### config.mk
export PLATFORM = ihp-sg13g2
export DESIGN_NAME = debounce_multi
export DESIGN_NICKNAME = d
export VERILOG_FILES = /design/src/rtl/debounce_pkg.sv /design/src/rtl/debounce_chan.sv /design/src/rtl/debounce_multi.sv
export SDC_FILE = /design/constraint.sdc
export NUM_CORES = 1
export LEC_CHECK = 0
export BUFFER_PORTS_ARGS = -buffer_cell sg13g2_buf_4
export CAP_MARGIN = 20
export CORE_ASPECT_RATIO = 0.75
export CORE_MARGIN = 22
export CORE_UTILIZATION = 35
export CTS_CLUSTER_SIZE = 6
export DETAILED_ROUTE_END_ITERATION = 8
export PLACE_DENSITY = 0.65
export SKIP_LAST_GASP = 1
export SYNTH_ARGS = -nofsm -noshare
export SYNTH_HDL_FRONTEND = slang
export SYNTH_SLANG_ARGS = --single-unit
### constraint.sdc
create_clock -name clk -period 1.8 [get_ports clk]
set_clock_uncertainty 0.15 [all_clocks]
set_input_delay 0.36 -clock clk [delete_from_list [all_inputs] [get_ports clk]]
set_output_delay 0.36 -clock clk [all_outputs]
set_load 0.01 [all_outputs]
### src/rtl/debounce_pkg.sv
// Shared constants and helpers for the multi-channel debounce filter.
// Defaults describe a 1 ms qualification window at 50 MHz and a 24-bit
// period measurement (about 335 ms at 50 MHz before stall is flagged).
package debounce_pkg;

  localparam int DEF_NCH        = 4;
  localparam int DEF_STABLE_CYC = 50000;
  localparam int DEF_PER_W      = 24;

  // Width of a stability counter that must be able to hold STABLE_CYC.
  // Never narrower than one bit, so STABLE_CYC=1 still elaborates.
  function automatic int cnt_w(input int stable_cyc);
    return (stable_cyc < 1) ? 1 : $clog2(stable_cyc + 1);
  endfunction

endpackage

### src/rtl/debounce_chan.sv
// One debounce channel: two-flop synchroniser, stability counter that
// qualifies a level change, registered rise/fall strobes, and a saturating
// rise-to-rise period counter with stall detection.
//
// Output protocol: period_vld is a one-clock strobe with no back-pressure.
// period is valid in the cycle period_vld is high and then holds until the
// next update. The consumer must sample it in that cycle or read the held
// value later. rise and fall are one-clock strobes in the first cycle that
// filt shows its new level.
module debounce_chan
  import debounce_pkg::*;
#(
  parameter int STABLE_CYC = DEF_STABLE_CYC,
  parameter int PER_W      = DEF_PER_W
) (
  input  logic             clk,
  input  logic             rst_n,
  input  logic             raw,
  input  logic             en,
  output logic             filt,
  output logic             rise,
  output logic             fall,
  output logic [PER_W-1:0] period,
  output logic             period_vld,
  output logic             stalled
);

  localparam int               CNT_W       = cnt_w(STABLE_CYC);
  localparam logic [CNT_W-1:0] CNT_LAST    = CNT_W'(STABLE_CYC - 1);
  localparam logic [PER_W-1:0] PER_MAX     = '1;
  localparam logic [PER_W-1:0] PER_PRE_MAX = PER_MAX - PER_W'(1);

  logic             sync0;
  logic             s;
  logic [CNT_W-1:0] stab_cnt;
  logic [PER_W-1:0] per_cnt;
  logic             armed;

  // Qualified change events, decided combinationally so that filt, the
  // strobes and the period capture all update on the same clock edge.
  logic accept;
  logic rise_evt;
  logic fall_evt;

  assign accept   = en && (s != filt) && (stab_cnt == CNT_LAST);
  assign rise_evt = accept && s;
  assign fall_evt = accept && !s;

  // Two-flop synchroniser; it keeps running while the filter is disabled.
  always_ff @(posedge clk or negedge rst_n) begin
    if (!rst_n) begin
      sync0 <= 1'b0;
      s     <= 1'b0;
    end else begin
      sync0 <= raw;
      s     <= sync0;
    end
  end

  // Stability counter: a change is taken only after s has disagreed with
  // filt for STABLE_CYC consecutive enabled clocks. Any agreement restarts it.
  always_ff @(posedge clk or negedge rst_n) begin
    if (!rst_n) begin
      stab_cnt <= '0;
      filt     <= 1'b0;
    end else if (!en) begin
      stab_cnt <= '0;
    end else if (s == filt) begin
      stab_cnt <= '0;
    end else if (accept) begin
      filt     <= s;
      stab_cnt <= '0;
    end else begin
      stab_cnt <= stab_cnt + CNT_W'(1);
    end
  end

  // Registered edge strobes, aligned with the new value on filt.
  always_ff @(posedge clk or negedge rst_n) begin
    if (!rst_n) begin
      rise <= 1'b0;
      fall <= 1'b0;
    end else begin
      rise <= rise_evt;
      fall <= fall_evt;
    end
  end

  // Period measurement. The counter holds clocks since the last rise. A rise
  // publishes it only when a previous rise is still trusted (armed). Reaching
  // the saturation value flags a stall and drops the arming, so the next rise
  // restarts the measurement without reporting a bogus period.
  always_ff @(posedge clk or negedge rst_n) begin
    if (!rst_n) begin
      per_cnt    <= '0;
      period     <= '0;
      period_vld <= 1'b0;
      armed      <= 1'b0;
      stalled    <= 1'b0;
    end else begin
      period_vld <= 1'b0;
      if (!en) begin
        per_cnt <= '0;
        armed   <= 1'b0;
      end else if (rise_evt) begin
        per_cnt <= PER_W'(1);
        if (armed && (per_cnt != PER_MAX)) begin
          period     <= per_cnt;
          period_vld <= 1'b1;
        end
        armed   <= 1'b1;
        stalled <= 1'b0;
      end else if (per_cnt != PER_MAX) begin
        per_cnt <= per_cnt + PER_W'(1);
        if (per_cnt == PER_PRE_MAX) begin
          stalled <= 1'b1;
          armed   <= 1'b0;
        end
      end
    end
  end

endmodule

### src/rtl/debounce_multi.sv
// NCH independent debounce channels for cadence, brake and switch inputs.
// This level only replicates the channel, fans out the shared enable and
// packs the per-channel period words onto one bus (channel i at
// [i*PER_W +: PER_W]).
module debounce_multi
  import debounce_pkg::*;
#(
  parameter int NCH        = DEF_NCH,
  parameter int STABLE_CYC = DEF_STABLE_CYC,
  parameter int PER_W      = DEF_PER_W
) (
  input  logic                 clk,
  input  logic                 rst_n,
  input  logic [NCH-1:0]       raw,
  input  logic                 en,
  output logic [NCH-1:0]       filt,
  output logic [NCH-1:0]       rise,
  output logic [NCH-1:0]       fall,
  output logic [NCH*PER_W-1:0] period,
  output logic [NCH-1:0]       period_vld,
  output logic [NCH-1:0]       stalled
);

  for (genvar i = 0; i < NCH; i++) begin : g_chan
    debounce_chan #(
      .STABLE_CYC (STABLE_CYC),
      .PER_W      (PER_W)
    ) u_chan (
      .clk        (clk),
      .rst_n      (rst_n),
      .raw        (raw[i]),
      .en         (en),
      .filt       (filt[i]),
      .rise       (rise[i]),
      .fall       (fall[i]),
      .period     (period[i*PER_W +: PER_W]),
      .period_vld (period_vld[i]),
      .stalled    (stalled[i])
    );
  end

endmodule

==> impl_metrics.toml, run 1 <==
[outcome]
status = "finished, final reports clean"

[power]
leakage_nw = 2734
p_seq_frac = 0.559
clock_power_share = 0.426
p_per_area_nw_per_um2 = 539.6
vdd_drop_max_mv = 5.835
power_frac_comb = 0.015
p_int_mw = 13.35
power_switching_mw = 2.231
swShare = 0.1431

[global_routing]
antenna_found_initial = 0
grt_usage = 0.05668
grt_max_degree = 9
overflow = 0
grt_pass1_wl_mm = 65.51
grtUsagemetal2 = 0.1238
grt_use_metal4 = 0
grt_pass1_vias = 9932
busiest_layer = "Metal2"
grtUsagemetal3 = 0.1045

[sta]
hold_viol_final = 0
fin_crit_sh = 0.9486
fin_setup_tns_ns = 0
setup_violations = 0
drv_fanout = 0
hold_slack_ns = 0.04105
rsz0062_at_grt = "false"
max_freq_mhz = 585.7
tightestPinTransition_ns = 0.3159
drv_slew = 0
slew_headroom = 0.8740
finalCriticalPeriod_ns = 1.707

[synthesis]
yosys-mux-area-fraction = 0.07490
syn_area_um2 = 24560
synthXorXnorAreaFrac = 0.06441
syn_area_per_cell_um2 = 19.87
yosysTopAreaCell = "dfrbpq_1"
postSynthCellCount = 1236
synth-simple-area-share = 0.1918
synth.area.top_cells = "dfrbpq_1 (57%), mux2_1 (7.2%), nor2_1 (4.7%), xnor2_1 (4.0%), xor2_1 (2.4%)"
synth_comb_area_leader = "simple AND/OR/NAND/NOR gates"
synth-seq-area-share = 0.5744
synth.yosys.warnings = 1
synth_cell_types = 38
synth-seq-cells = 288
synthFlopType = "dfrbpq_1"
synth_top_area_share = 0.5744
synth_compound_area_frac = 0.02703
synth_nets = 1243

[critical_path]
cp_cell_sequence = "nand4_1 -> nor3_2 -> and2_1 -> or4_1 -> buf_4 -> mux2_1"
critPathSlowestCell = "nand4_1"
crit_fanout = 8
reg2reg_setup_slack_ns = 0.09
crit_required_ns = 1.80
end_kind = "register"
worst_setup_path_start_kind = "register"
crit_path_start = "g_chan[0].u_chan.per_cnt[2]"
worstReg2RegEnd = "g_chan[0].u_chan.period[21]"
critPathKind = "register to register"
r2r_cells = 6
crit_path_end = "g_chan[0].u_chan.period[21]"
rr_startpoint = "g_chan[0].u_chan.per_cnt[2]"
cp_slowest_stage_delay_ns = 0.28
cp.arrival_ns = 1.71

[layout]
regArea_um2 = 14110
fillCellCount = 4032
drive_gt1_frac = 0.1592
area_growth_pct = 17.59
multi_input_area_um2 = 8796
nets = 1466
diodes = 0

[die]
start_util = 0.3542
core_area_um2 = 69350
io_pins = 123
die_x_um = 349.9
die-area_um2 = 95670
die_h_um = 273.4
num_rows = 60
nWellTaps = 0

[clock_tree]
clock-sinks = 288
cts_resized = 0
tritoncts = "built"
cts_buffers = 57
cts_max_path_buffers = 3
cts.htree.levels = 3
root_buffer = "buf_16"
insertion_delay_ns = 0.27
clk_pin_slew_ns = 0.02

[detailed_routing]
firstDrtPassIters = 4
via_per_inst = 6.222
route.vias.total = 9066
drt_wl_total_mm = 40.94
drc = 0
wl_per_cell_um = 28.10
antenna_left = 0
first_iter_violations = 289

[placed_design]
place_congestion = 0.5076
portBuffers = 122
dp_hpwl_mm = 30.98

[worst_hold_path]
hp-class = "register to register"

[flow_run]
maxCapViolCount = 0
-- logic make-up after synthesis --
group | count (synthesis)
flops | 288
buf+inv | 154
simple gates | 514
mux | 101
compound gates | 70
xor+xnor | 109
-- power groups by stage --
stage | Clock (mW) | Sequential [mW] | Combinational [mW]
after floorplan | 0 | 8.76 | 0.0913
final | 6.64 | 8.71 | 0.241
after global placement | 0 | 8.77 | 0.233
after global routing | 6.97 | 8.71 | 0.268
after CTS | 6.72 | 8.71 | 0.245
after detailed placement | 0 | 8.77 | 0.237
-- per-layer routing --
layer   vias to the layer above  routed length [um]
Metal3                       68               20540
Metal5                        -                  60
Metal4                        3                 240
Metal1                     4854                   -
Metal2                     4141               20090
-- state kept, by name, indices dropped and copies added (netlist names) --
register and flops:
g_chan.u_chan.armed 4, g_chan.u_chan.fall 4, g_chan.u_chan.s 4, g_chan.u_chan.stalled 4
g_chan.u_chan.rise 4, g_chan.u_chan.period 96, g_chan.u_chan.filt 4, g_chan.u_chan.sync0 4
g_chan.u_chan.per_cnt 96, g_chan.u_chan.stab_cnt 64, g_chan.u_chan.period_vld 4
-- area by class of cell --
class	instances	share of cell area
sequential	288	0.4885
timing repair buffer	275	0.1094
multi-input combinational	794	0.3045
clock buffer	57	0.08952
inverter	43	0.008104
-- timing repair --
| item | 4_1_cts | 5_1_grt |
|---|---|---|
| pin swaps | 0 | 1 |
| setup buffers | 2 | 1 |
| hold buffers | 4 | 0 |
| endpoints found under the hold margin | 4 | 0 |
| setup endpoints to repair | 23 | 6 |
-- metrics by stage --
step / area (um2) / worst slack [ns] / power, mW / std cells / utilization
global placement: 26200 / -0.01385 / 9.003 / 1393 / 0.3778
detailed placement: 26200 / -0.02861 / 9.008 / 1393 / 0.3778
finish: 28880 / 0.09256 / 15.59 / 1457 / 0.4165
global route: 28880 / 0.006121 / 15.94 / 1457 / 0.4165
floorplan: 24560 / 0.2671 / 8.854 / 1236 / -
CTS: 28870 / 0.09919 / 15.67 / 1456 / 0.4164
-- how the worst min path moves through the flow --
stage,endpoint,cells past startpoint,slack [ns],startpoint
2_1_floorplan,g_chan[0].u_chan.s,0,0.03,g_chan[0].u_chan.sync0
3_3_place_gp,g_chan[1].u_chan.s,0,0.04,g_chan[1].u_chan.sync0
3_5_place_dp,g_chan[1].u_chan.s,0,0.04,g_chan[1].u_chan.sync0
4_1_cts,g_chan[3].u_chan.s,0,0.04,g_chan[3].u_chan.sync0
5_1_grt,g_chan[3].u_chan.s,0,0.05,g_chan[3].u_chan.sync0
6_report,g_chan[3].u_chan.s,0,0.04,g_chan[3].u_chan.sync0
-- worst max-delay path, delay by kind of cell, from the launching register on --
family / cells / cell delay, ns
AND/OR/NAND/NOR: 4 / 0.80
flip-flops: 1 / 0.26
buffers and inverters: 1 / 0.20
multiplexers: 1 / 0.17
-- layout by cell type, fill, tap and decap left out, types with 10 or more instances in the layout --
cell type    n
o21ai_1     17
buf_16      57
buf_1      119
or2_1       13
nor2_1     158
a21oi_1     45
nand2_1     65
dfrbpq_1   288
buf_2       14
nand3_1     49
buf_4      127
xnor2_1     68
inv_1       43
and3_1      10
nor2b_1     15
xor2_1      41
nor4_1      23
buf_8       11
nand4_1     53
mux2_1      97
and2_1      19
and4_1      13
nor3_1      57
-- cells in the mapped netlist (3+ instances only) --
| cell | instances |
|---|---|
| a21o_1 | 4 |
| a21oi_1 | 45 |
| and2_1 | 19 |
| and3_1 | 10 |
| and4_1 | 13 |
| buf_1 | 54 |
| buf_16 | 8 |
| buf_2 | 26 |
| buf_4 | 12 |
| buf_8 | 11 |
| dfrbpq_1 | 288 |
| inv_1 | 43 |
| mux2_1 | 97 |
| mux2_2 | 4 |
| nand2_1 | 65 |
| nand2b_1 | 7 |
| nand3_1 | 49 |
| nand3b_1 | 3 |
| nand4_1 | 53 |
| nor2_1 | 158 |
| nor2b_1 | 15 |
| nor3_1 | 57 |
| nor3_2 | 5 |
| nor4_1 | 23 |
| nor4_2 | 7 |
| o21ai_1 | 17 |
| or2_1 | 13 |
| or3_1 | 7 |
| or4_1 | 3 |
| xnor2_1 | 68 |
| xor2_1 | 41 |
Note: power is estimated with default switching activity, not from simulation.
==> run 2, diff against run 1 <==
Settings changed: CORE_ASPECT_RATIO 0.75 to unset.
==> run 2 against run 1 <==
Setup slack better by 0.035 ns. Non-clock buffer count is 11 lower. Utilization is 0.30 points lower. Critical endpoint is now g_chan[2].u_chan.period[8]. Largest cell class unchanged. Largest power group unchanged.
==> impl_metrics.toml, run 2 (synthesized netlist as in run 1, its figures left out) <==
[critical_path]
critPathTopFamily = "simple AND/OR/NAND/NOR gates"
cp_cell_sequence = "nand4_1 -> nor4_2 -> and2_2 -> or4_2 -> buf_1 -> mux2_1"
worstReg2RegEnd = "g_chan[2].u_chan.period[8]"
end_kind = "register"
critPathKind = "register to register"
rr_startpoint = "g_chan[2].u_chan.per_cnt[10]"
crit_required_ns = 1.85
reg2reg_setup_slack_ns = 0.13
crit_fanout = 8
cp_slowest_stage_delay_ns = 0.24
r2r_cells = 6
worst_setup_path_start_kind = "register"
critPathSlowestCell = "nand4_1"
critical_path_buf_inv_count = 1
cp.arrival_ns = 1.72

[sta]
drv_fanout = 0
fin_crit_sh = 0.9291
setup_violations = 0
rsz0062_at_grt = "false"
max_freq_mhz = 598.0
drv_slew = 0
slew_headroom = 0.8691
hold_slack_ns = 0.04214
tightestPinTransition_ns = 0.3283
fin_setup_tns_ns = 0
finalCriticalPeriod_ns = 1.672
hold_viol_final = 0

[die]
die_h_um = 308.9
core_area_um2 = 68980
num_rows = 69
die-area_um2 = 95430
start_util = 0.3561
io_pins = 123
die_x_um = 308.9
nWellTaps = 0

[worst_hold_path]
min_to = "g_chan[2].u_chan.s"
worstHoldStart = "g_chan[2].u_chan.sync0"
whs_path_depth = 0
hp-class = "register to register"

[clock_tree]
cts.htree.levels = 3
clock-sinks = 288
root_buffer = "buf_8"
cts_max_path_buffers = 3
tritoncts = "built"
cts_resized = 0
cts_buffers = 57
insertion_delay_ns = 0.32
clk_pin_slew_ns = 0.02

[detailed_routing]
drc = 0
drt_wl_total_mm = 39.97
route.vias.total = 9030
firstDrtPassIters = 5
wl_metal4_um = 217
metal3WireLength_mm = 18.30
first_iter_violations = 389
via_per_inst = 6.245
routedLengthmetal2_mm = 21.45
antenna_left = 0
wl_per_cell_um = 27.64

[global_routing]
grt_pass1_vias = 9510
grt_pass1_wl_mm = 63.17
overflow = 0
antenna_found_initial = 0
grt_usage = 0.05460
grt_max_degree = 9

[placed_design]
dp.cells = 1385
dp_hpwl_mm = 30.05
portBuffers = 122
place_congestion = 0.4976

[layout]
regArea_um2 = 14110
fillCellCount = 4016
reg_top3 = "g_chan.u_chan.per_cnt: 96 flops, g_chan.u_chan.period: 96 flops, g_chan.u_chan.stab_cnt: 64 flops"
drive_gt1_frac = 0.1604
final_cell_mix = "dfrbpq_1 (288), nor2_1 (158), buf_4 (123)"
utilization = 0.4136
fin_cells = 1446
nets = 1455
diodes = 0
area_growth_pct = 16.14
multi_input_area_um2 = 8796
final_common_cell = "dfrbpq_1"

[outcome]
status = "finished, final reports clean"

[power]
vdd_drop_max_mv = 6.120
leakage_nw = 2728
p_per_area_nw_per_um2 = 530.2

[flow_run]
maxCapViolCount = 0
==> run 2: timing repair <==
item                                   4_1_cts  5_1_grt
hold buffers                                 4        0
endpoints found under the hold margin        4        0
setup buffers                                0        0
==> run 2: per-stage QoR <==
step | instance area, um2 | setup WS, ns | power (mW)
floorplan | 24560 | 0.2671 | 8.854
global placement | 26070 | 0.1177 | 8.989
detailed placement | 26070 | 0.06734 | 8.994
CTS | 28530 | 0.1261 | 15.22
global route | 28530 | 0.01264 | 15.49
finish | 28530 | 0.1277 | 15.12
==> run 2: cell type report <==
cell class,count,area share
Inverter,43,0.008205
Clock buffer,57,0.08376
Sequential cell,288,0.4946
Timing Repair Buffer,264,0.1051
Multi-Input combinational cell,794,0.3083
==> run 2: power breakdown <==
group	switching (mW)	total, mW	internal, mW
clock	1.98	6.19	4.21
sequential	0.0238	8.70	8.68
combinational	0.159	0.227	0.0676
==> run 2: worst max-delay path by stage <==
stage | startpoint | endpoint | slack [ns] | depth (start not counted)
6_report | g_chan[2].u_chan.per_cnt[10] | g_chan[2].u_chan.period[8] | 0.13 | 6
5_1_grt | g_chan[1].u_chan.stab_cnt[0] | g_chan[1].u_chan.period[2] | 0.01 | 6
4_1_cts | g_chan[2].u_chan.per_cnt[23] | g_chan[2].u_chan.period[8] | 0.13 | 6
3_5_place_dp | en | g_chan[2].u_chan.period[8] | 0.07 | 6
3_3_place_gp | en | g_chan[2].u_chan.period[9] | 0.12 | 6
2_1_floorplan | g_chan[0].u_chan.per_cnt[4] | g_chan[0].u_chan.period[13] | 0.27 | 10
==> run 2: layer usage <==
layer | share of wire | vias up | GRT usage
Metal1 | - | 4834 | -
Metal2 | 0.54 | 4145 | 0.1329
Metal3 | 0.46 | 51 | 0.08984
Metal4 | 0.0054 | 0 | 0
Metal5 | 0 | - | 0
==> run 2: worst register-to-register path, stage delays in order, from the launching register on <==
cell      delay [ns]
dfrbpq_1        0.23
nand4_1         0.24
nor4_2          0.24
and2_2          0.18
or4_2           0.19
buf_1           0.15
mux2_1          0.18
==> run 3, diff against run 2 <==
Settings changed: ABC_AREA set to 1.
==> run 3 against run 2 <==
Critical path depth up 6. Final area increased by 1.6%. Sequential power barely moved. Synthesized area fell by 3.7%. Count of clock-buffer cells in the layout unchanged. Combinational power rose by 13%. Synthesized cell count increased by 13%. Via count grew 12%. Largest cell class unchanged.
==> impl_metrics.toml, run 3 <==
[outcome]
status = "finished, final reports clean"

[clock_tree]
root_buffer = "buf_8"
cts.htree.levels = 3
cts_buffers = 57
tritoncts = "built"
clk_pin_slew_ns = 0.02
clock-sinks = 288
insertion_delay_ns = 0.32
cts_max_path_buffers = 3

[synthesis]
synthFlopType = "dfrbpq_1"
postSynthCellCount = 1395
syn_area_um2 = 23650
synth.most_common_cell = "dfrbpq_1"
yosys-top-cells-count = "dfrbpq_1 (288), inv_1 (203), nand2_1 (185)"
yosysTopAreaCell = "dfrbpq_1"
synth.area.top_cells = "dfrbpq_1 (60%), nand2_1 (5.7%), nor2_1 (4.8%), inv_1 (4.7%), o21ai_1 (4.3%)"
synth.yosys.warnings = 1
synth_cell_types = 30
synth_nets = 1402
synth-seq-cells = 288
synth_top_area_share = 0.5966
syn_area_per_cell_um2 = 16.95
synth-seq-area-share = 0.5966

[layout]
nets = 1728
final_common_cell = "dfrbpq_1"
fin_cells = 1719
reg_top3 = "g_chan.u_chan.per_cnt: 96 flops, g_chan.u_chan.period: 96 flops, g_chan.u_chan.stab_cnt: 64 flops"
design_area_um2 = 28980
drive_gt1_frac = 0.1780
final_cell_mix = "dfrbpq_1 (286), inv_1 (202), nand2_1 (177)"
area_growth_pct = 22.57
fillCellCount = 3939
diodes = 0

[sta]
fin_setup_tns_ns = 0
max_freq_mhz = 582.9
tightestPinTransition_ns = 0.3021
finalCriticalPeriod_ns = 1.716
slew_headroom = 0.8795
drv_slew = 0
setup_violations = 0
hold_viol_final = 0
rsz0062_at_grt = "true"
hold_slack_ns = 0.04308
drv_fanout = 0
fin_crit_sh = 0.9531

[placed_design]
post_dp_cell_area_um2 = 26180
dp.cells = 1630
dp_hpwl_mm = 31.93
place_congestion = 0.5041
portBuffers = 122

[power]
clock_power_share = 0.410
power_switching_mw = 2.216
swShare = 0.1458
p_per_area_nw_per_um2 = 524.4
p_seq_frac = 0.573
p_int_mw = 12.98
vdd_drop_max_mv = 13.76
leakage_nw = 2545
power_frac_comb = 0.017

[flow_run]
maxCapViolCount = 0

[detailed_routing]
wl_per_cell_um = 24.51
via_per_inst = 5.869
antenna_left = 0
route.vias.total = 10090
drt_wl_total_mm = 42.13
first_iter_violations = 375
firstDrtPassIters = 4
drc = 0

[critical_path]
crit_required_ns = 1.85
worst_setup_path_start_kind = "register"
end_kind = "register"
crit_fanout = 4
critPathSlowestCell = "nor4_2"
cp_slowest_stage_delay_ns = 0.20
cp_cell_sequence = "nand2_1 -> nor2_2 -> inv_1 -> nor2_2 -> nand2b_1 -> nor3_2 -> nand2_2 -> buf_1 -> nor4_2 -> nand3_1 -> nand2_1 -> a21oi_1"
critPathKind = "register to register"
cp.arrival_ns = 1.77

[worst_hold_path]
hp-class = "register to register"

[global_routing]
grt_pass1_vias = 10300
grt_pass1_wl_mm = 66.60
grt_usage = 0.05888
overflow = 0
grt_max_degree = 9
antenna_found_initial = 0

[die]
nWellTaps = 0
die_x_um = 303.9
start_util = 0.3543
die-area_um2 = 92370
die_h_um = 303.9
num_rows = 68
core_area_um2 = 66750
io_pins = 123
run 3: cell types whose count changed after synthesis, sizes merged, moves of 25 or more:
cell / change
buf: -53
inv: +163
mux2: -83
nand2: +146
nand4: -25
nor3: +52
o21ai: +96
xnor2: -40
xor2: -41
run 3: stage by stage:
step | setup WS, ns | utilization | total power [mW]
floorplan | 0.1717 | - | 8.850
CTS | 0.01907 | 0.4290 | 15.28
detailed placement | -0.1281 | 0.3922 | 9.025
global placement | -0.08024 | 0.3921 | 9.021
global route | -0.04968 | 0.4342 | 15.54
finish | 0.08440 | 0.4342 | 15.20
run 3: logic make-up (layout without fill, tap and decap cells):
group / after synthesis / in the layout / share of synthesized area
buffers and inverters: 264 / 588 / 0.07811
muxes: 18 / 18 / 0.01381
AOI/OAI and AO/OA: 187 / 187 / 0.07297
DFF: 288 / 288 / 0.5966
xor gates and xnor gates: 28 / 28 / 0.01719
and+or+nand+nor: 610 / 610 / 0.2213
run 3: final timing paths:
check | start | to | slack (ns) | cells after the start
worst min-delay path | g_chan[0].u_chan.sync0 | g_chan[0].u_chan.s | 0.04 | 0
worst min register to register | g_chan[0].u_chan.sync0 | g_chan[0].u_chan.s | 0.04 | 0
min in group asynchronous | rst_n | g_chan[2].u_chan.period[1] | 0.32 | 2
worst max register to register | g_chan[0].u_chan.per_cnt[2] | g_chan[0].u_chan.per_cnt[22] | 0.08 | 12
worst max-delay path | g_chan[0].u_chan.per_cnt[2] | g_chan[0].u_chan.per_cnt[22] | 0.08 | 12
max in group asynchronous | rst_n | g_chan[2].u_chan.per_cnt[19] | 0.68 | 5
run 3: power groups by stage:
stage	clock network, mW	logic [mW]	registers [mW]
global placement	0	0.250	8.77
CTS	6.31	0.261	8.70
finish	6.24	0.256	8.71
detailed placement	0	0.254	8.77
floorplan	0	0.0775	8.77
global route	6.55	0.286	8.70
run 3: what timing repair did:
item,CTS,global route
setup endpoints to repair,3,135
setup buffers,0,28
gates resized for setup,1,36
pin swaps,0,17
hold buffers,4,0
endpoints found under the hold margin,4,0
cloned,0,0
run 3: area by class of cell:
class	count	area, um2	area share
Sequential cell	288	14110	0.4869
Clock buffer	57	2390	0.08245
Multi-Input combinational cell	843	7786	0.2686
Timing Repair Buffer	325	3567	0.1231
Inverter	206	1129	0.03894
run 3: routing by layer:
| metal | vias to the layer above | wire [um] | global-route usage |
|---|---|---|---|
| Metal4 | 0 | 517 | 0 |
| Metal5 | - | 0 | 0 |
| Metal2 | 4585 | 23230 | 0.1469 |
| Metal1 | 5401 | - | - |
| Metal3 | 102 | 18390 | 0.09406 |
run 3: critical path, delay by kind of cell, from the launching register on:
kind	cells	cell delay [ns]
and+or+nand+nor	9	1.05
AOI/OAI and AO/OA	1	0.03
buffers and inverters	2	0.17
DFF	1	0.19
